===== src/rtl/booth_mul.sv =====
// ---------------------------------------------------------------------------
// booth_mul
//   Sequential signed radix-2 Booth multiplier. The two operands arrive on a
//   shared WIDTH-bit bus on consecutive cycles. The design performs one Booth
//   step per clock. The 2*WIDTH-bit product is returned as two consecutive
//   words, high word first.
//
// Ports
//   clk        in   rising-edge clock
//   rst        in   asynchronous active-low reset
//   start      in   request, sampled only in IDLE; in_bus holds the
//                   multiplicand in that cycle
//   in_bus     in   [WIDTH-1:0] multiplicand (start cycle), then the
//                   multiplier (next cycle)
//   busy       out  high from the accepting edge until the return to IDLE
//   out_valid  out  out_bus carries a product word
//   out_hi     out  1 = high word, 0 = low word (only meaningful with valid)
//   out_bus    out  [WIDTH-1:0] product word, 0 when out_valid is low
// ---------------------------------------------------------------------------
module booth_mul #(
   parameter int WIDTH = 8
) (
   input  logic             clk,
   input  logic             rst,
   input  logic             start,
   input  logic [WIDTH-1:0] in_bus,
   output logic             busy,
   output logic             out_valid,
   output logic             out_hi,
   output logic [WIDTH-1:0] out_bus
);

   localparam int CNT_W = (WIDTH > 1) ? $clog2(WIDTH) : 1;

   typedef enum logic [2:0] {
      IDLE   = 3'd0,
      LOAD_Q = 3'd1,
      CALC   = 3'd2,
      OUT_HI = 3'd3,
      OUT_LO = 3'd4
   } state_t;

   state_t             state_q, state_d;
   logic [WIDTH:0]     m_q, m_d;      // sign-extended multiplicand
   logic [WIDTH:0]     a_q, a_d;      // accumulator, one guard bit
   logic [WIDTH-1:0]   q_q, q_d;      // multiplier / low product half
   logic               q1_q, q1_d;    // Booth history bit
   logic [CNT_W-1:0]   cnt_q, cnt_d;
   logic [WIDTH:0]     a_sum;         // accumulator after the add/sub, before the shift

   // Register all state; reset clears the datapath and returns to IDLE.
   always_ff @(posedge clk or negedge rst) begin
      if (!rst) begin
         state_q <= IDLE;
         m_q     <= {(WIDTH+1){1'b0}};
         a_q     <= {(WIDTH+1){1'b0}};
         q_q     <= {WIDTH{1'b0}};
         q1_q    <= 1'b0;
         cnt_q   <= {CNT_W{1'b0}};
      end else begin
         state_q <= state_d;
         m_q     <= m_d;
         a_q     <= a_d;
         q_q     <= q_d;
         q1_q    <= q1_d;
         cnt_q   <= cnt_d;
      end
   end

   // Booth add/subtract selected by the current pair {Q[0], q_1}.
   // The guard bit keeps A-M representable when M is the most negative value.
   always_comb begin
      a_sum = a_q;
      case ({q_q[0], q1_q})
         2'b01:   a_sum = a_q + m_q;
         2'b10:   a_sum = a_q - m_q;
         default: a_sum = a_q;
      endcase
   end

   // Next-state and datapath update.
   always_comb begin
      state_d = state_q;
      m_d     = m_q;
      a_d     = a_q;
      q_d     = q_q;
      q1_d    = q1_q;
      cnt_d   = cnt_q;
      case (state_q)
         IDLE: begin
            if (start) begin
               m_d     = {in_bus[WIDTH-1], in_bus};
               a_d     = {(WIDTH+1){1'b0}};
               q1_d    = 1'b0;
               cnt_d   = {CNT_W{1'b0}};
               state_d = LOAD_Q;
            end else begin
               state_d = IDLE;
            end
         end
         LOAD_Q: begin
            q_d     = in_bus;
            state_d = CALC;
         end
         CALC: begin
            // Arithmetic right shift of {A', Q, q_1}.
            a_d   = {a_sum[WIDTH], a_sum[WIDTH:1]};
            q_d   = {a_sum[0], q_q[WIDTH-1:1]};
            q1_d  = q_q[0];
            cnt_d = cnt_q + CNT_W'(1'b1);
            if (cnt_q == CNT_W'(WIDTH - 1)) begin
               state_d = OUT_HI;
            end else begin
               state_d = CALC;
            end
         end
         OUT_HI: begin
            state_d = OUT_LO;
         end
         OUT_LO: begin
            state_d = IDLE;
         end
         default: begin
            state_d = IDLE;
         end
      endcase
   end

   // Moore output decode from the registered state and A/Q only.
   always_comb begin
      busy      = (state_q != IDLE);
      out_valid = 1'b0;
      out_hi    = 1'b0;
      out_bus   = {WIDTH{1'b0}};
      case (state_q)
         OUT_HI: begin
            out_valid = 1'b1;
            out_hi    = 1'b1;
            out_bus   = a_q[WIDTH-1:0];
         end
         OUT_LO: begin
            out_valid = 1'b1;
            out_hi    = 1'b0;
            out_bus   = q_q;
         end
         default: begin
            out_valid = 1'b0;
            out_hi    = 1'b0;
            out_bus   = {WIDTH{1'b0}};
         end
      endcase
   end

endmodule


===== config.mk =====
export PLATFORM = asap7
export DESIGN_NAME = booth_mul
export DESIGN_NICKNAME = d
export VERILOG_FILES = /design/src/rtl/booth_mul.sv
export SDC_FILE = /design/constraint.sdc
export NUM_CORES = 1
export LEC_CHECK = 0
export ABC_AREA = 1
export BUFFER_PORTS_ARGS = -buffer_cell BUFx4_ASAP7_75t_R
export CORE_ASPECT_RATIO = 1.25
export CORE_UTILIZATION = 65
export CORNER = BC
export CTS_CLUSTER_DIAMETER = 40
export DETAILED_ROUTE_END_ITERATION = 6
export PLACE_DENSITY = 0.87
export SYNTH_ARGS = -nofsm -noshare
export SYNTH_HDL_FRONTEND = slang
export SYNTH_SLANG_ARGS = --single-unit

===== constraint.sdc =====
# times in ps, capacitances in fF
create_clock -name clk -period 589 [get_ports clk]
set_input_delay 117.8 -clock clk [delete_from_list [all_inputs] [get_ports clk]]
set_output_delay 117.8 -clock clk [all_outputs]
set_load 5 [all_outputs]

==> results of run 1 <==
area by class of cell:
| type | count | area (µm²) |
|---|---|---|
| Multi-Input combinational cell | 185 | 19.58 |
| Sequential cell | 31 | 11.75 |
| Fill cell | 263 | 10.80 |
| Inverter | 48 | 2.187 |
| Timing Repair Buffer | 21 | 2.143 |
| Tap cell | 58 | 1.691 |
| Tie cell | 31 | 1.356 |
| Clock buffer | 7 | 0.7144 |
| Clock inverter | 1 | 0.08748 |
sequential cells by signal, indices dropped and copies added (netlist names):
signal and cells:
state_q 3, q1_q 1, m_q 8, a_q 8, cnt_q 3, q_q 8
logic make-up (layout without fill, tap and decap cells):
kind of cell               after synthesis  in the layout
buffers and inverters                   55             77
and+or+nand+nor                         71             71
xor gates and xnor gates                 7              7
adders and majority gates                4              4
other                                    1             31
AOI/OAI and AO/OA                      103            103
DFF                                     31             31
metal layers:
layer	GRT usage, %	share of wire (%)	up-vias
M7	0	0	-
M6	0	0	0
M5	2.594	1.6	0
M4	3.208	11	13
M3	24.60	56	176
M2	21.20	31	1386
M1	-	-	977
stage by stage:
| step | std cells | worst slack, ps | util [%] | area, µm² | hold WS (ps) |
|---|---|---|---|---|---|
| finish | 382 | 269.9 | 78.53 | 39.51 | 42.72 |
| global placement | 374 | 312.0 | 76.93 | 38.71 | 43.02 |
| detailed placement | 374 | 308.2 | 76.93 | 38.71 | 42.39 |
| floorplan | 302 | 320.9 | - | 35.39 | 40.29 |
| CTS | 382 | 272.4 | 78.53 | 39.51 | 42.64 |
| global route | 382 | 258.6 | 78.53 | 39.51 | 43.99 |
worst max-delay path by stage:
stage                              start                  to  slack [ps]  cells after the start
finish              state_q[0]$_DFF_PN0_                busy         270                      4
detailed placement    q_q[0]$_DFFE_PN0P_  a_q[4]$_DFFE_PN0P_         308                     11
global placement      q_q[0]$_DFFE_PN0P_  a_q[4]$_DFFE_PN0P_         312                     11
global route        state_q[0]$_DFF_PN0_                busy         259                      4
floorplan             q_q[0]$_DFFE_PN0P_  a_q[4]$_DFFE_PN0P_         321                     11
CTS                 state_q[0]$_DFF_PN0_                busy         272                      4
synthesized netlist by cell type:
| cell type | count | area (µm²) |
|---|---|---|
| OR3x1_ASAP7_75t_R | 1 | 0.08748 |
| OAI21x1_ASAP7_75t_R | 18 | 2.100 |
| MAJx2_ASAP7_75t_R | 2 | 0.2624 |
| NOR2x1_ASAP7_75t_R | 19 | 1.662 |
| NAND2x1_ASAP7_75t_R | 24 | 2.100 |
| NAND3x1_ASAP7_75t_R | 5 | 0.8019 |
| INVx1_ASAP7_75t_R | 44 | 1.925 |
| BUFx2_ASAP7_75t_R | 7 | 0.5103 |
| AO21x1_ASAP7_75t_R | 36 | 3.149 |
| TIEHIx1_ASAP7_75t_R | 1 | 0.04374 |
| AO32x1_ASAP7_75t_R | 13 | 1.516 |
| DFFASRHQNx1_ASAP7_75t_R | 31 | 11.75 |
| AND3x1_ASAP7_75t_R | 10 | 0.8748 |
| NAND2x2_ASAP7_75t_R | 3 | 0.4374 |
| XOR2x2_ASAP7_75t_R | 6 | 0.9623 |
| AOI21x1_ASAP7_75t_R | 20 | 2.333 |
| OR2x2_ASAP7_75t_R | 1 | 0.08748 |
| OAI22x1_ASAP7_75t_R | 2 | 0.2916 |
| AO22x1_ASAP7_75t_R | 1 | 0.1312 |
| AND2x2_ASAP7_75t_R | 5 | 0.4374 |
| INVx4_ASAP7_75t_R | 1 | 0.08748 |
| OA21x2_ASAP7_75t_R | 12 | 1.225 |
| FAx1_ASAP7_75t_R | 2 | 0.4082 |
| AO21x2_ASAP7_75t_R | 1 | 0.1021 |
| NOR3x1_ASAP7_75t_R | 1 | 0.1604 |
| INVx2_ASAP7_75t_R | 3 | 0.1750 |
| XNOR2x2_ASAP7_75t_R | 1 | 0.1604 |
| NOR2x2_ASAP7_75t_R | 2 | 0.2916 |
layout by cell type (no fill, tap or decap), drive strengths merged:
cell | netlist | final
AOI21 | 20 | 20
NAND3 | 5 | 5
NAND2 | 27 | 27
NOR2 | 21 | 21
XNOR2 | 1 | 1
OR3 | 1 | 1
OA21 | 12 | 12
OAI21 | 18 | 18
OAI22 | 2 | 2
AO32 | 13 | 13
OR2 | 1 | 1
DFFASRHQN | 31 | 31
XOR2 | 6 | 6
AND3 | 10 | 10
AO21 | 37 | 37
AO22 | 1 | 1
TIEHI | 1 | 31
BUF | 7 | 28
FA | 2 | 2
AND2 | 5 | 5
MAJ | 2 | 2
INV | 48 | 49
NOR3 | 1 | 1
==> summary.md, run 1 <==
| Metric | Value |
|---|---|
| Run status | `completed` |
| Final Cycle Share | `54.17%` |
| CTS buffer count | `5` |
| Simple-gate area share of the yosys netlist | `roughly a fifth` |
| Hold Crit Start | `a_q[4]$_DFFE_PN0P_` |
| WP buf/inv | `3` |
| GPL Wtd Cong | `between 0.5 and 0.6` |
| Number of resized instances in the post-cts repair step | `0` |
| Insertion delay of the later-clocked pin in the worst-skew pair | `38 ps` |
| Number of nets in the finished design | `336` |
| Warnings, synthesis | `1` |
| Via count of the first global-routing pass | `2500` |
| Global route overflow | `0` |
| Compound-gate portion of the synthesized area | `about a third` |
| Initial detailed-routing violation count | `44` |
| Critical path, cell by cell | `INVx1 > NOR2x1 > INVx1 > BUFx4` |
| M2 WL | `approximately 210 µm` |
| Transition at the pin with the smallest max-transition slack | `93.99 ps` |
| Master of the slowest instance on the critical path | `DFFASRHQNx1_ASAP7_75t_R` |
| Worst reg2reg startpoint | `state_q[1]$_DFF_PN0_` |
| DPL Wire Length | `between 500 and 600 µm` |
| Number of post-CTS setup repair buffers | `0` |
| Post-synthesis xor/xnor area fraction | `roughly 3.3%` |
| Part of the Yosys area used for sequential elements | `around 34%` |
| Number of H-tree levels | `2` |
| CTS tree | `done` |
| Total of endpoints with negative setup slack in the final report | `0` |
| Top delay family on crit path | `buffers and inverters` |
| Critical path data arrival time | `slightly above 200 ps` |
| Critical Path Max Stage Delay | `approximately 55 ps` |
| Synthesized-area fraction occupied by adder cells | `1.968%` |
| Length of routed M3 wiring | `approximately 370 µm` |
| Wire length of the first global-routing pass | `between 1000 and 1500 µm` |
| Post-cts hold buffer count | `0` |
| Sum of routed wire length over all layers | `~670 µm` |
| Length of routed M4 wiring | `roughly 70 µm` |
| Crit-path most repeated cell | `INVx1_ASAP7_75t_R` |
| Clock net sink count | `31` |
| Antenna cell count | `0` |
| Mapped Area | `between 30 and 40 µm²` |
| Number of top-level pins | `22` |
| Rel. slew slack | `70.63%` |
| Clock Tree Root | `BUFx2_ASAP7_75t_R` |
| Via/cell ratio | `approximately 6.7` |
| R2R Setup Slk | `roughly 300 ps` |
| Worst-case hold path end point | `a_q[4]$_DFFE_PN0P_` |
| Clock tree skew after final layout | `3.551 ps` |
| Length in cells of the worst reg-to-reg path | `7` |
| Maximum capacitance violations | `0` |
| Cell count after synthesis | `272` |
| DIE HEIGHT | `slightly above 10 µm` |
| Type of the worst setup path | `flip-flop to output port` |
| Min-Delay Path Class | `flip-flop to flip-flop` |
| Unrepaired setup endpoints after global routing | `no` |
| Maximum clock frequency | `3134 MHz` |
| Die area | `roughly 86 µm²` |
| Core region area | `roughly 50 µm²` |
| Pins over their slew limit | `0` |
| Total track usage | `10.69%` |
| Hold path depth | `1` |
| Total number of vias | `2552` |
| DRC violation count after routing | `0` |
| Register clock-pin slew on the reported worst setup and hold paths | `23 ps` |
| Final number of hold-violating endpoints | `0` |
| Capture point of the worst reg-to-reg path | `q_q[7]$_DFFE_PN0P_` |
| Area added between synthesis and finish | `15.96%` |
| Library cells used by synthesis | `28` |
| Seq cells post-synth | `31` |
| Maximum number of pins on one net before global-route repair | `32` |
| Antenna-violating nets left | `0` |
| Combinational family with the most area after synthesis | `compound AO/OA/AOI/OAI gates` |
| Clock tree buffer depth | `2` |
| Ratio of cells with drive above 1 in the final layout | `20.37%` |
| First-pass DRT Iterations | `4` |
| Nature of the critical path endpoint | `output port` |
| Setup total negative slack | `0 ps` |
| Critical Path Start Type | `flip-flop` |
| Initial Utilization | `67.72%` |
| Horizontal die dimension | `between 8 and 9 µm` |
| Final critical-path required period | `between 300 and 400 ps` |
| Drt wl/cell | `1.746 µm` |
| Cell row count | `29` |
| Count of buffers from port buffering | `21` |
| Synthesized area per cell | `0.1253 µm²` |
| Required time of the worst setup path | `around 470 ps` |
| Top fanout value on the critical path | `11` |
Power of run 1 is not shown: default switching activity piles up to over one toggle a cycle in this logic, so the estimate is an artifact.
==> inputs of run 2 (changes only) <==
==> config.mk (replaced) <==
export PLATFORM = asap7
export DESIGN_NAME = booth_mul
export DESIGN_NICKNAME = d
export VERILOG_FILES = /design/src/rtl/booth_mul.sv
export SDC_FILE = /design/constraint.sdc
export NUM_CORES = 1
export LEC_CHECK = 0
export ABC_AREA = 0
export BUFFER_PORTS_ARGS = -buffer_cell BUFx4_ASAP7_75t_R
export CORE_ASPECT_RATIO = 1.25
export CORE_UTILIZATION = 55
export CORNER = BC
export CTS_CLUSTER_DIAMETER = 40
export DETAILED_ROUTE_END_ITERATION = 6
export PLACE_DENSITY = 0.79
export SYNTH_ARGS = -nofsm -noshare
export SYNTH_HDL_FRONTEND = slang
export SYNTH_SLANG_ARGS = --single-unit
==> constraint.sdc (replaced) <==
# times in ps, capacitances in fF
create_clock -name clk -period 290 [get_ports clk]
set_input_delay 58 -clock clk [delete_from_list [all_inputs] [get_ports clk]]
set_output_delay 58 -clock clk [all_outputs]
set_load 5 [all_outputs]
==> run 2 against run 1 <==
The flow now finishes with violations (negative setup slack). Critical path depth increased by 8. Synthesized cell count decreased by 7.4%. Clock-buffer cell count unchanged. Sequential share of layout area decreased by 1.2 points. Worst setup slack got worse by 270 ps. Register-to-register slack got worse by 300 ps. Clock skew decreased by 0.38 ps. Core utilization decreased by 12 points. Cell count decreased by 1.8%. Critical endpoint is now a_q[6]$_DFFE_PN0P_.
==> summary.md, run 2 <==
| Metric | Value |
|---|---|
| Required time of the worst setup path | `316 ps (was 471 ps)` |
| First-pass DRT Iterations | `2 (was 4)` |
| M2 WL | `241 µm (was 209 µm)` |
| Count of buffers from port buffering | `21 (unchanged)` |
| Die area | `100.3 µm² (was 85.55 µm²)` |
| Biggest registers after layout | `a_q: 8 flops, m_q: 8 flops, q_q: 8 flops (unchanged)` |
| FF+latch area | `11.75 µm² (unchanged)` |
| Master of the slowest instance on the critical path | `DFFASRHQNx1_ASAP7_75t_R (unchanged)` |
| Setup total negative slack | `-0.2034 ps (was 0 ps)` |
| Insertion delay of the later-clocked pin in the worst-skew pair | `38 ps (about the same)` |
| Drt wl/cell | `1.811 µm (was 1.746 µm)` |
| Top-count cell post-synth | `DFFASRHQNx1_ASAP7_75t_R (was INVx1_ASAP7_75t_R)` |
| Total of endpoints with negative setup slack in the final report | `1 (was 0)` |
| Global route overflow | `0 (unchanged)` |
| Area occupied by multi-input gates | `20.82 µm² (was 19.58 µm²)` |
| Rel. slew slack | `53.70% (was 70.63%)` |
| Clock net sink count | `31 (unchanged)` |
| DPL Wire Length | `511.6 µm (was 536.6 µm)` |
| Library cells used by synthesis | `38 (was 28)` |
| Cell count after synthesis | `252 (was 272)` |
| Maximum clock frequency | `3446 MHz` |
| Warnings, synthesis | `1 (unchanged)` |
| Final Cycle Share | `100.1%` |
| Ratio of cells with drive above 1 in the final layout | `32.80% (was 20.37%)` |
| Antenna cell count | `0 (unchanged)` |
| Final critical-path required period | `between 200 and 300 ps` |
| Nature of the critical path endpoint | `flip-flop (was output port)` |
| Via count of the first global-routing pass | `2403 (was 2500)` |
| R2R Setup Slk | `-0.2 ps (was 300 ps)` |
| Leading cell types in the layout, fill and taps excluded | `31 x DFFASRHQNx1_ASAP7_75t_R, 31 x TIEHIx1_ASAP7_75t_R, 21 x BUFx4_ASAP7_75t_R, 20 x INVx1_ASAP7_75t_R, 19 x NAND2x1_ASAP7_75t_R (was 44 x INVx1_ASAP7_75t_R, 36 x AO21x1_ASAP7_75t_R, 31 x DFFASRHQNx1_ASAP7_75t_R, 31 x TIEHIx1_ASAP7_75t_R, 24 x NAND2x1_ASAP7_75t_R)` |
| DRC violation count after routing | `0 (unchanged)` |
| Capture point of the worst reg-to-reg path | `a_q[6]$_DFFE_PN0P_ (was q_q[7]$_DFFE_PN0P_)` |
| Part of the Yosys area used for sequential elements | `33.33% (was 34.49%)` |
| Cell types with the largest area share after synthesis | `DFFASRHQNx1_ASAP7_75t_R 33%, NAND2x1_ASAP7_75t_R 4.7%, XNOR2x2_ASAP7_75t_R 4.5% (was DFFASRHQNx1_ASAP7_75t_R 34%, AO21x1_ASAP7_75t_R 9.2%, AOI21x1_ASAP7_75t_R 6.8%)` |
| Top fanout value on the critical path | `3 (was 11)` |
| Type of the worst setup path | `flip-flop to flip-flop (was flip-flop to output port)` |
| Critical path, cell by cell | `INVx5 > AO21x1 > XOR2x2 > FAx1 > FAx1 > INVx1 > OR3x1 > AO221x1 > AO21x1 > XOR2x2 > OR3x1 > AO32x1 (was INVx1 > NOR2x1 > INVx1 > BUFx4)` |
| Flip-flop cell with the highest count after synthesis | `DFFASRHQNx1_ASAP7_75t_R (unchanged)` |
| Critical Path Max Stage Delay | `56 ps (was 55 ps)` |
| Cells after DPL | `366 (was 374)` |
| Pins over their slew limit | `0 (unchanged)` |
| Via/cell ratio | `6.933 (was 6.681)` |
| Horizontal die dimension | `9.160 µm (was 8.475 µm)` |
| Seq cells post-synth | `31 (unchanged)` |
| Post-layout worst setup margin | `-0.2034 ps (was 269.9 ps)` |
| Wire length of the first global-routing pass | `1094 µm (was 1131 µm)` |
| Critical path depth in cells | `12 (was 4)` |
| Length of routed M4 wiring | `49 µm (was 72 µm)` |
| WP buf/inv | `2 (was 3)` |
| Transition at the pin with the smallest max-transition slack | `148.2 ps (was 93.99 ps)` |
| Number of nets in the finished design | `323 (was 336)` |
| Unrepaired setup endpoints after global routing | `yes (was no)` |
| Area share of the largest cell type after synthesis | `33.33% (was 34.49%)` |
| Sum of routed wire length over all layers | `679 µm (was 667 µm)` |
| Length of routed M3 wiring | `368 µm (was 373 µm)` |
| Layout fillers | `341 (was 263)` |
| CTS buffer count | `5 (unchanged)` |
| Most numerous cell types in the synthesized netlist | `31 x DFFASRHQNx1_ASAP7_75t_R, 20 x INVx1_ASAP7_75t_R, 19 x NAND2x1_ASAP7_75t_R (was 44 x INVx1_ASAP7_75t_R, 36 x AO21x1_ASAP7_75t_R, 31 x DFFASRHQNx1_ASAP7_75t_R)` |
| Clock Tree Root | `BUFx2_ASAP7_75t_R (unchanged)` |
| Number of H-tree levels | `2 (unchanged)` |
| Register clock-pin slew on the reported worst setup and hold paths | `24 ps (was 23 ps)` |
| Run status | `finished, violations left (was completed)` |
| CTS tree | `done (unchanged)` |
| Post-placement worst setup slack | `2.785 ps (was 308.2 ps)` |
| Maximum capacitance violations | `0 (unchanged)` |
| Violated checks | `negative setup slack` |
| Critical Path Start Type | `flip-flop (unchanged)` |
| Min Hold Slack | `27.79 ps (was 42.72 ps)` |
| Final number of hold-violating endpoints | `0 (unchanged)` |
| Post-cts hold buffer count | `0 (unchanged)` |
| FFs w/ async S/R, synth | `100.0% (unchanged)` |
| Min-Delay Path Class | `primary input to async pin (was flip-flop to flip-flop)` |
| Length in cells of the worst reg-to-reg path | `12 (was 7)` |
| Core region area | `61.59 µm² (was 50.32 µm²)` |
| Area added between synthesis and finish | `16.75% (was 15.96%)` |
| Mapped Area | `35.25 µm² (was 34.07 µm²)` |
| Worst reg2reg startpoint | `q_q[0]$_DFFE_PN0P_ (was state_q[1]$_DFF_PN0_)` |
| Number of top-level pins | `22 (unchanged)` |
| DIE HEIGHT | `10.95 µm (was 10.09 µm)` |
| Biggest area consumer among synthesized cells | `DFFASRHQNx1_ASAP7_75t_R (unchanged)` |
| Clock tree buffer depth | `2 (unchanged)` |
| Cell row count | `32 (was 29)` |
| Maximum number of pins on one net before global-route repair | `32 (unchanged)` |
| Clock tree skew after final layout | `3.170 ps (was 3.551 ps)` |
| Total track usage | `8.509% (was 10.69%)` |
| Synthesized area per cell | `0.1399 µm² (was 0.1253 µm²)` |
| Antenna-violating nets left | `0 (unchanged)` |
| GPL Wtd Cong | `0.5652 (was 0.5231)` |
| Top delay family on crit path | `compound AO/OA/AOI/OAI gates (was buffers and inverters)` |
| Total number of vias | `2600 (was 2552)` |
| Initial Utilization | `57.24% (was 67.72%)` |
| Initial detailed-routing violation count | `47 (was 44)` |
| Final instance count without filler cells | `375 (was 382)` |
| Critical path data arrival time | `316 ps (was 201 ps)` |
run 2: cell count changes after synthesis, sizes merged, moves of 9 or more:
cell	change
AO21	-19
BUF	+10
INV	-27
OA211	+11
OAI21	-12
OR3	+10
XNOR2	+9
run 2: cells by family (layout without fill, tap and decap cells):
logic type,after synthesis,count (layout),share of synthesized area [%]
other cells,1,31,0.1241
flops,31,31,33.33
buf+inv,38,67,7.527
compound gates,87,87,30.07
simple gates,74,74,19.31
xor+xnor,17,17,7.734
fa+ha+maj,4,4,1.902
run 2: layout make-up:
class	instances	area share (%)
inverters	21	2.373
repair buffers	38	8.820
flip-flops and latches	31	28.55
clock buffers	7	1.629
clock inverters	1	0.2125
well taps	64	4.534
tie cells	31	3.294
multi-input cells	182	50.58
run 2: how the worst max path moves through the flow:
| stage | slack [ps] | from | end |
|---|---|---|---|
| after floorplan | -21 | q_q[0]$_DFFE_PN0P_ | a_q[6]$_DFFE_PN0P_ |
| after global placement | 6 | q_q[0]$_DFFE_PN0P_ | a_q[6]$_DFFE_PN0P_ |
| after detailed placement | 3 | q_q[0]$_DFFE_PN0P_ | a_q[6]$_DFFE_PN0P_ |
| after CTS | -0.9 | q_q[0]$_DFFE_PN0P_ | a_q[6]$_DFFE_PN0P_ |
| after global routing | -9 | q_q[0]$_DFFE_PN0P_ | a_q[6]$_DFFE_PN0P_ |
| final | -0.2 | q_q[0]$_DFFE_PN0P_ | a_q[6]$_DFFE_PN0P_ |
run 2: repair_timing:
action,4_1_cts,5_1_grt
setup buffers,0,1
endpoints found under the setup margin,1,3
gates resized for setup,0,1
pin swaps,0,1
run 2: routing by layer:
layer | global-route usage [%] | vias to the layer above | part of all wire, %
M1 | - | 978 | -
M2 | 17.65 | 1437 | 35
M3 | 18.72 | 161 | 54
M4 | 1.921 | 24 | 7.2
M5 | 2.840 | 0 | 2.9
M6 | 0 | 0 | 0
M7 | 0 | - | 0
run 2: metrics by stage:
stage	instance area, µm²	util (%)
4_1_cts	41.06	66.67
5_1_grt	41.16	66.83
3_5_place_dp	40.30	65.44
2_1_floorplan	36.60	-
6_report	41.16	66.83
3_3_place_gp	40.30	65.44
Power of run 2 is left out for the same reason.
==> inputs of run 3 (changes only) <==
--- a/config.mk
+++ b/config.mk
@@ -8,11 +8,11 @@
 export ABC_AREA = 0
 export BUFFER_PORTS_ARGS = -buffer_cell BUFx4_ASAP7_75t_R
 export CORE_ASPECT_RATIO = 1.25
-export CORE_UTILIZATION = 55
+export CORE_UTILIZATION = 50
 export CORNER = BC
 export CTS_CLUSTER_DIAMETER = 40
 export DETAILED_ROUTE_END_ITERATION = 6
-export PLACE_DENSITY = 0.79
+export PLACE_DENSITY = 0.73
 export SYNTH_ARGS = -nofsm -noshare
 export SYNTH_HDL_FRONTEND = slang
 export SYNTH_SLANG_ARGS = --single-unit
==> run 3 against run 2 <==
The flow still finishes with violations (negative setup slack). Worst setup slack got worse by 6.6 ps. Worst hold slack got worse by 3.4 ps. Core utilization shrank 6.2 points. Die area grew 8.0%. Critical endpoint unchanged. Largest cell class unchanged.
==> summary.md, run 3 (synthesized netlist as in run 2, its figures left out) <==
| Metric | Value |
|---|---|
| Pins over their slew limit | `0 (unchanged)` |
| Maximum capacitance violations | `0 (unchanged)` |
| Clock tree skew after final layout | `2.977 ps (was 3.170 ps)` |
| Master of the slowest instance on the critical path | `DFFASRHQNx1_ASAP7_75t_R (unchanged)` |
| Length of routed M4 wiring | `52 µm (was 49 µm)` |
| Via count of the first global-routing pass | `2437 (was 2403)` |
| Ratio of cells with drive above 1 in the final layout | `32.91% (was 32.80%)` |
| Maximum clock frequency | `3370 MHz (was 3446 MHz)` |
| Top delay family on crit path | `compound AO/OA/AOI/OAI gates (unchanged)` |
| Clock tree buffer depth | `2 (unchanged)` |
| Core region area | `68.41 µm² (was 61.59 µm²)` |
| Register clock-pin slew on the reported worst setup and hold paths | `24 ps (about the same)` |
| Worst reg2reg startpoint | `q_q[0]$_DFFE_PN0P_ (unchanged)` |
| Worst setup path endpoint | `a_q[6]$_DFFE_PN0P_ (unchanged)` |
| CTS buffer count | `5 (unchanged)` |
| Via/cell ratio | `6.772 (was 6.933)` |
| Post-cts hold buffer count | `0 (unchanged)` |
| Initial Utilization | `51.53% (was 57.24%)` |
| Drt wl/cell | `1.782 µm (was 1.811 µm)` |
| Length of routed M3 wiring | `374 µm (was 368 µm)` |
| Cell row count | `34 (was 32)` |
| Critical Path Start Type | `flip-flop (unchanged)` |
| Number of top-level pins | `22 (unchanged)` |
| Number of resized instances in the post-cts repair step | `0 (unchanged)` |
| Nature of the critical path endpoint | `flip-flop (unchanged)` |
| Unrepaired setup endpoints after global routing | `yes (unchanged)` |
| Count of buffers from port buffering | `21 (unchanged)` |
| DIE HEIGHT | `11.39 µm (was 10.95 µm)` |
| Type of the worst setup path | `flip-flop to flip-flop (unchanged)` |
| Min Hold Slack | `24.38 ps (was 27.79 ps)` |
| Horizontal die dimension | `9.510 µm (was 9.160 µm)` |
| DPL Wire Length | `524.3 µm (was 511.6 µm)` |
| Setup total negative slack | `-6.762 ps (was -0.2034 ps)` |
| Clock Tree Root | `BUFx2_ASAP7_75t_R (unchanged)` |
| Violated checks | `negative setup slack (unchanged)` |
| M2 WL | `232 µm (was 241 µm)` |
| Clock net sink count | `31 (unchanged)` |
| Rel. slew slack | `53.55% (was 53.70%)` |
| Final number of hold-violating endpoints | `0 (unchanged)` |
| Total track usage | `8.204% (was 8.509%)` |
| Critical Path Max Stage Delay | `55 ps (was 56 ps)` |
| CTS tree | `done (unchanged)` |
| Initial detailed-routing violation count | `35 (was 47)` |
| Biggest registers after layout | `a_q: 8 flops, m_q: 8 flops, q_q: 8 flops (unchanged)` |
| R2R Setup Slk | `-7 ps (was -0.2 ps)` |
| Number of nets in the finished design | `325 (was 323)` |
| WP buf/inv | `2 (unchanged)` |
| Die area | `108.3 µm² (was 100.3 µm²)` |
| Min-Delay Path Class | `primary input to async pin (unchanged)` |
| Antenna-violating nets left | `0 (unchanged)` |
| Total number of vias | `2580 (was 2600)` |
| Post-placement worst setup slack | `-3.000 ps (was 2.785 ps)` |
| Start point of the critical path | `q_q[0]$_DFFE_PN0P_ (unchanged)` |
| Critical path depth in cells | `12 (unchanged)` |
| Run status | `finished, violations left (unchanged)` |
| Antenna cell count | `0 (unchanged)` |
| First-pass DRT Iterations | `3 (was 2)` |
| Maximum number of pins on one net before global-route repair | `32 (unchanged)` |
| Insertion delay of the later-clocked pin in the worst-skew pair | `38 ps (about the same)` |
| Wire length of the first global-routing pass | `1108 µm (was 1094 µm)` |
| Final critical-path required period | `296.8 ps (was 290.2 ps)` |
| DRC violation count after routing | `0 (unchanged)` |
| Critical path data arrival time | `323 ps (was 316 ps)` |
| Number of H-tree levels | `2 (unchanged)` |
| Post-layout worst setup margin | `-6.762 ps (was -0.2034 ps)` |
| Final Cycle Share | `102.3% (was 100.1%)` |
| Leading cell types in the layout, fill and taps excluded | `31 x DFFASRHQNx1_ASAP7_75t_R, 31 x TIEHIx1_ASAP7_75t_R, 21 x BUFx4_ASAP7_75t_R, 20 x INVx1_ASAP7_75t_R, 19 x NAND2x1_ASAP7_75t_R (unchanged)` |
| GPL Wtd Cong | `0.5519 (was 0.5652)` |
| Length in cells of the worst reg-to-reg path | `12 (unchanged)` |
| Total of endpoints with negative setup slack in the final report | `1 (unchanged)` |
| Critical path, cell by cell | `INVx5 > AO21x1 > XOR2x2 > FAx1 > FAx1 > INVx1 > OR3x1 > AO221x1 > AO21x1 > XOR2x2 > OR3x1 > AO32x1 (unchanged)` |
| Sum of routed wire length over all layers | `679 µm (unchanged)` |
| Top fanout value on the critical path | `3 (unchanged)` |
| Area added between synthesis and finish | `17.70% (was 16.75%)` |
| DR top layer | `M5 (unchanged)` |
| Transition at the pin with the smallest max-transition slack | `148.6 ps (was 148.2 ps)` |
| Global route overflow | `0 (unchanged)` |
| Required time of the worst setup path | `316 ps (about the same)` |
| Capture point of the worst reg-to-reg path | `a_q[6]$_DFFE_PN0P_ (unchanged)` |
run 3: changes by cell type in the layout (fill, tap and decap cells not counted):
cell / before / now
AND4x1_ASAP7_75t_R: 2 / 3
BUFx6f_ASAP7_75t_R: 0 / 1
BUFx3_ASAP7_75t_R: 17 / 18
AND4x2_ASAP7_75t_R: 2 / 1
run 3: timing repair:
| item | CTS | global route |
|---|---|---|
| setup endpoints to repair | 1 | 1 |
| endpoints found under the hold margin | 0 | 0 |
| setup buffers | 0 | 0 |
run 3: worst min-delay path by stage:
stage                                       to
final                       q_q[2]$_DFFE_PN0P_
after global routing        q_q[2]$_DFFE_PN0P_
after CTS                   q_q[2]$_DFFE_PN0P_
after detailed placement  cnt_q[2]$_DFFE_PN0P_
after global placement    cnt_q[2]$_DFFE_PN0P_
after floorplan           cnt_q[2]$_DFFE_PN0P_
run 3: area by class of cell:
class / instances / area [µm²]
fill: 395 / 26.91
multi-input combinational: 182 / 20.81
sequential: 31 / 11.75
timing repair buffer: 40 / 3.864
tap: 68 / 1.983
tie: 31 / 1.356
inverter: 21 / 0.9769
clock buffer: 7 / 0.6707
clock inverter: 1 / 0.08748
run 3: metal layers:
| layer | up-vias | global-route usage [%] |
|---|---|---|
| M6 | 0 | 0 |
| M3 | 119 | 18.25 |
| M5 | 0 | 2.482 |
| M4 | 27 | 2.269 |
| M1 | 982 | - |
| M2 | 1452 | 16.73 |
| M7 | - | 0 |
run 3: per-stage QoR:
| stage | std cells | instance area (µm²) | utilization, % |
|---|---|---|---|
| after floorplan | 282 | 36.60 | - |
| after global placement | 373 | 40.74 | 59.55 |
| after detailed placement | 373 | 40.74 | 59.55 |
| after CTS | 381 | 41.49 | 60.66 |
| after global routing | 381 | 41.49 | 60.66 |
| final | 381 | 41.49 | 60.66 |
Power of run 3 is left out for the same reason.
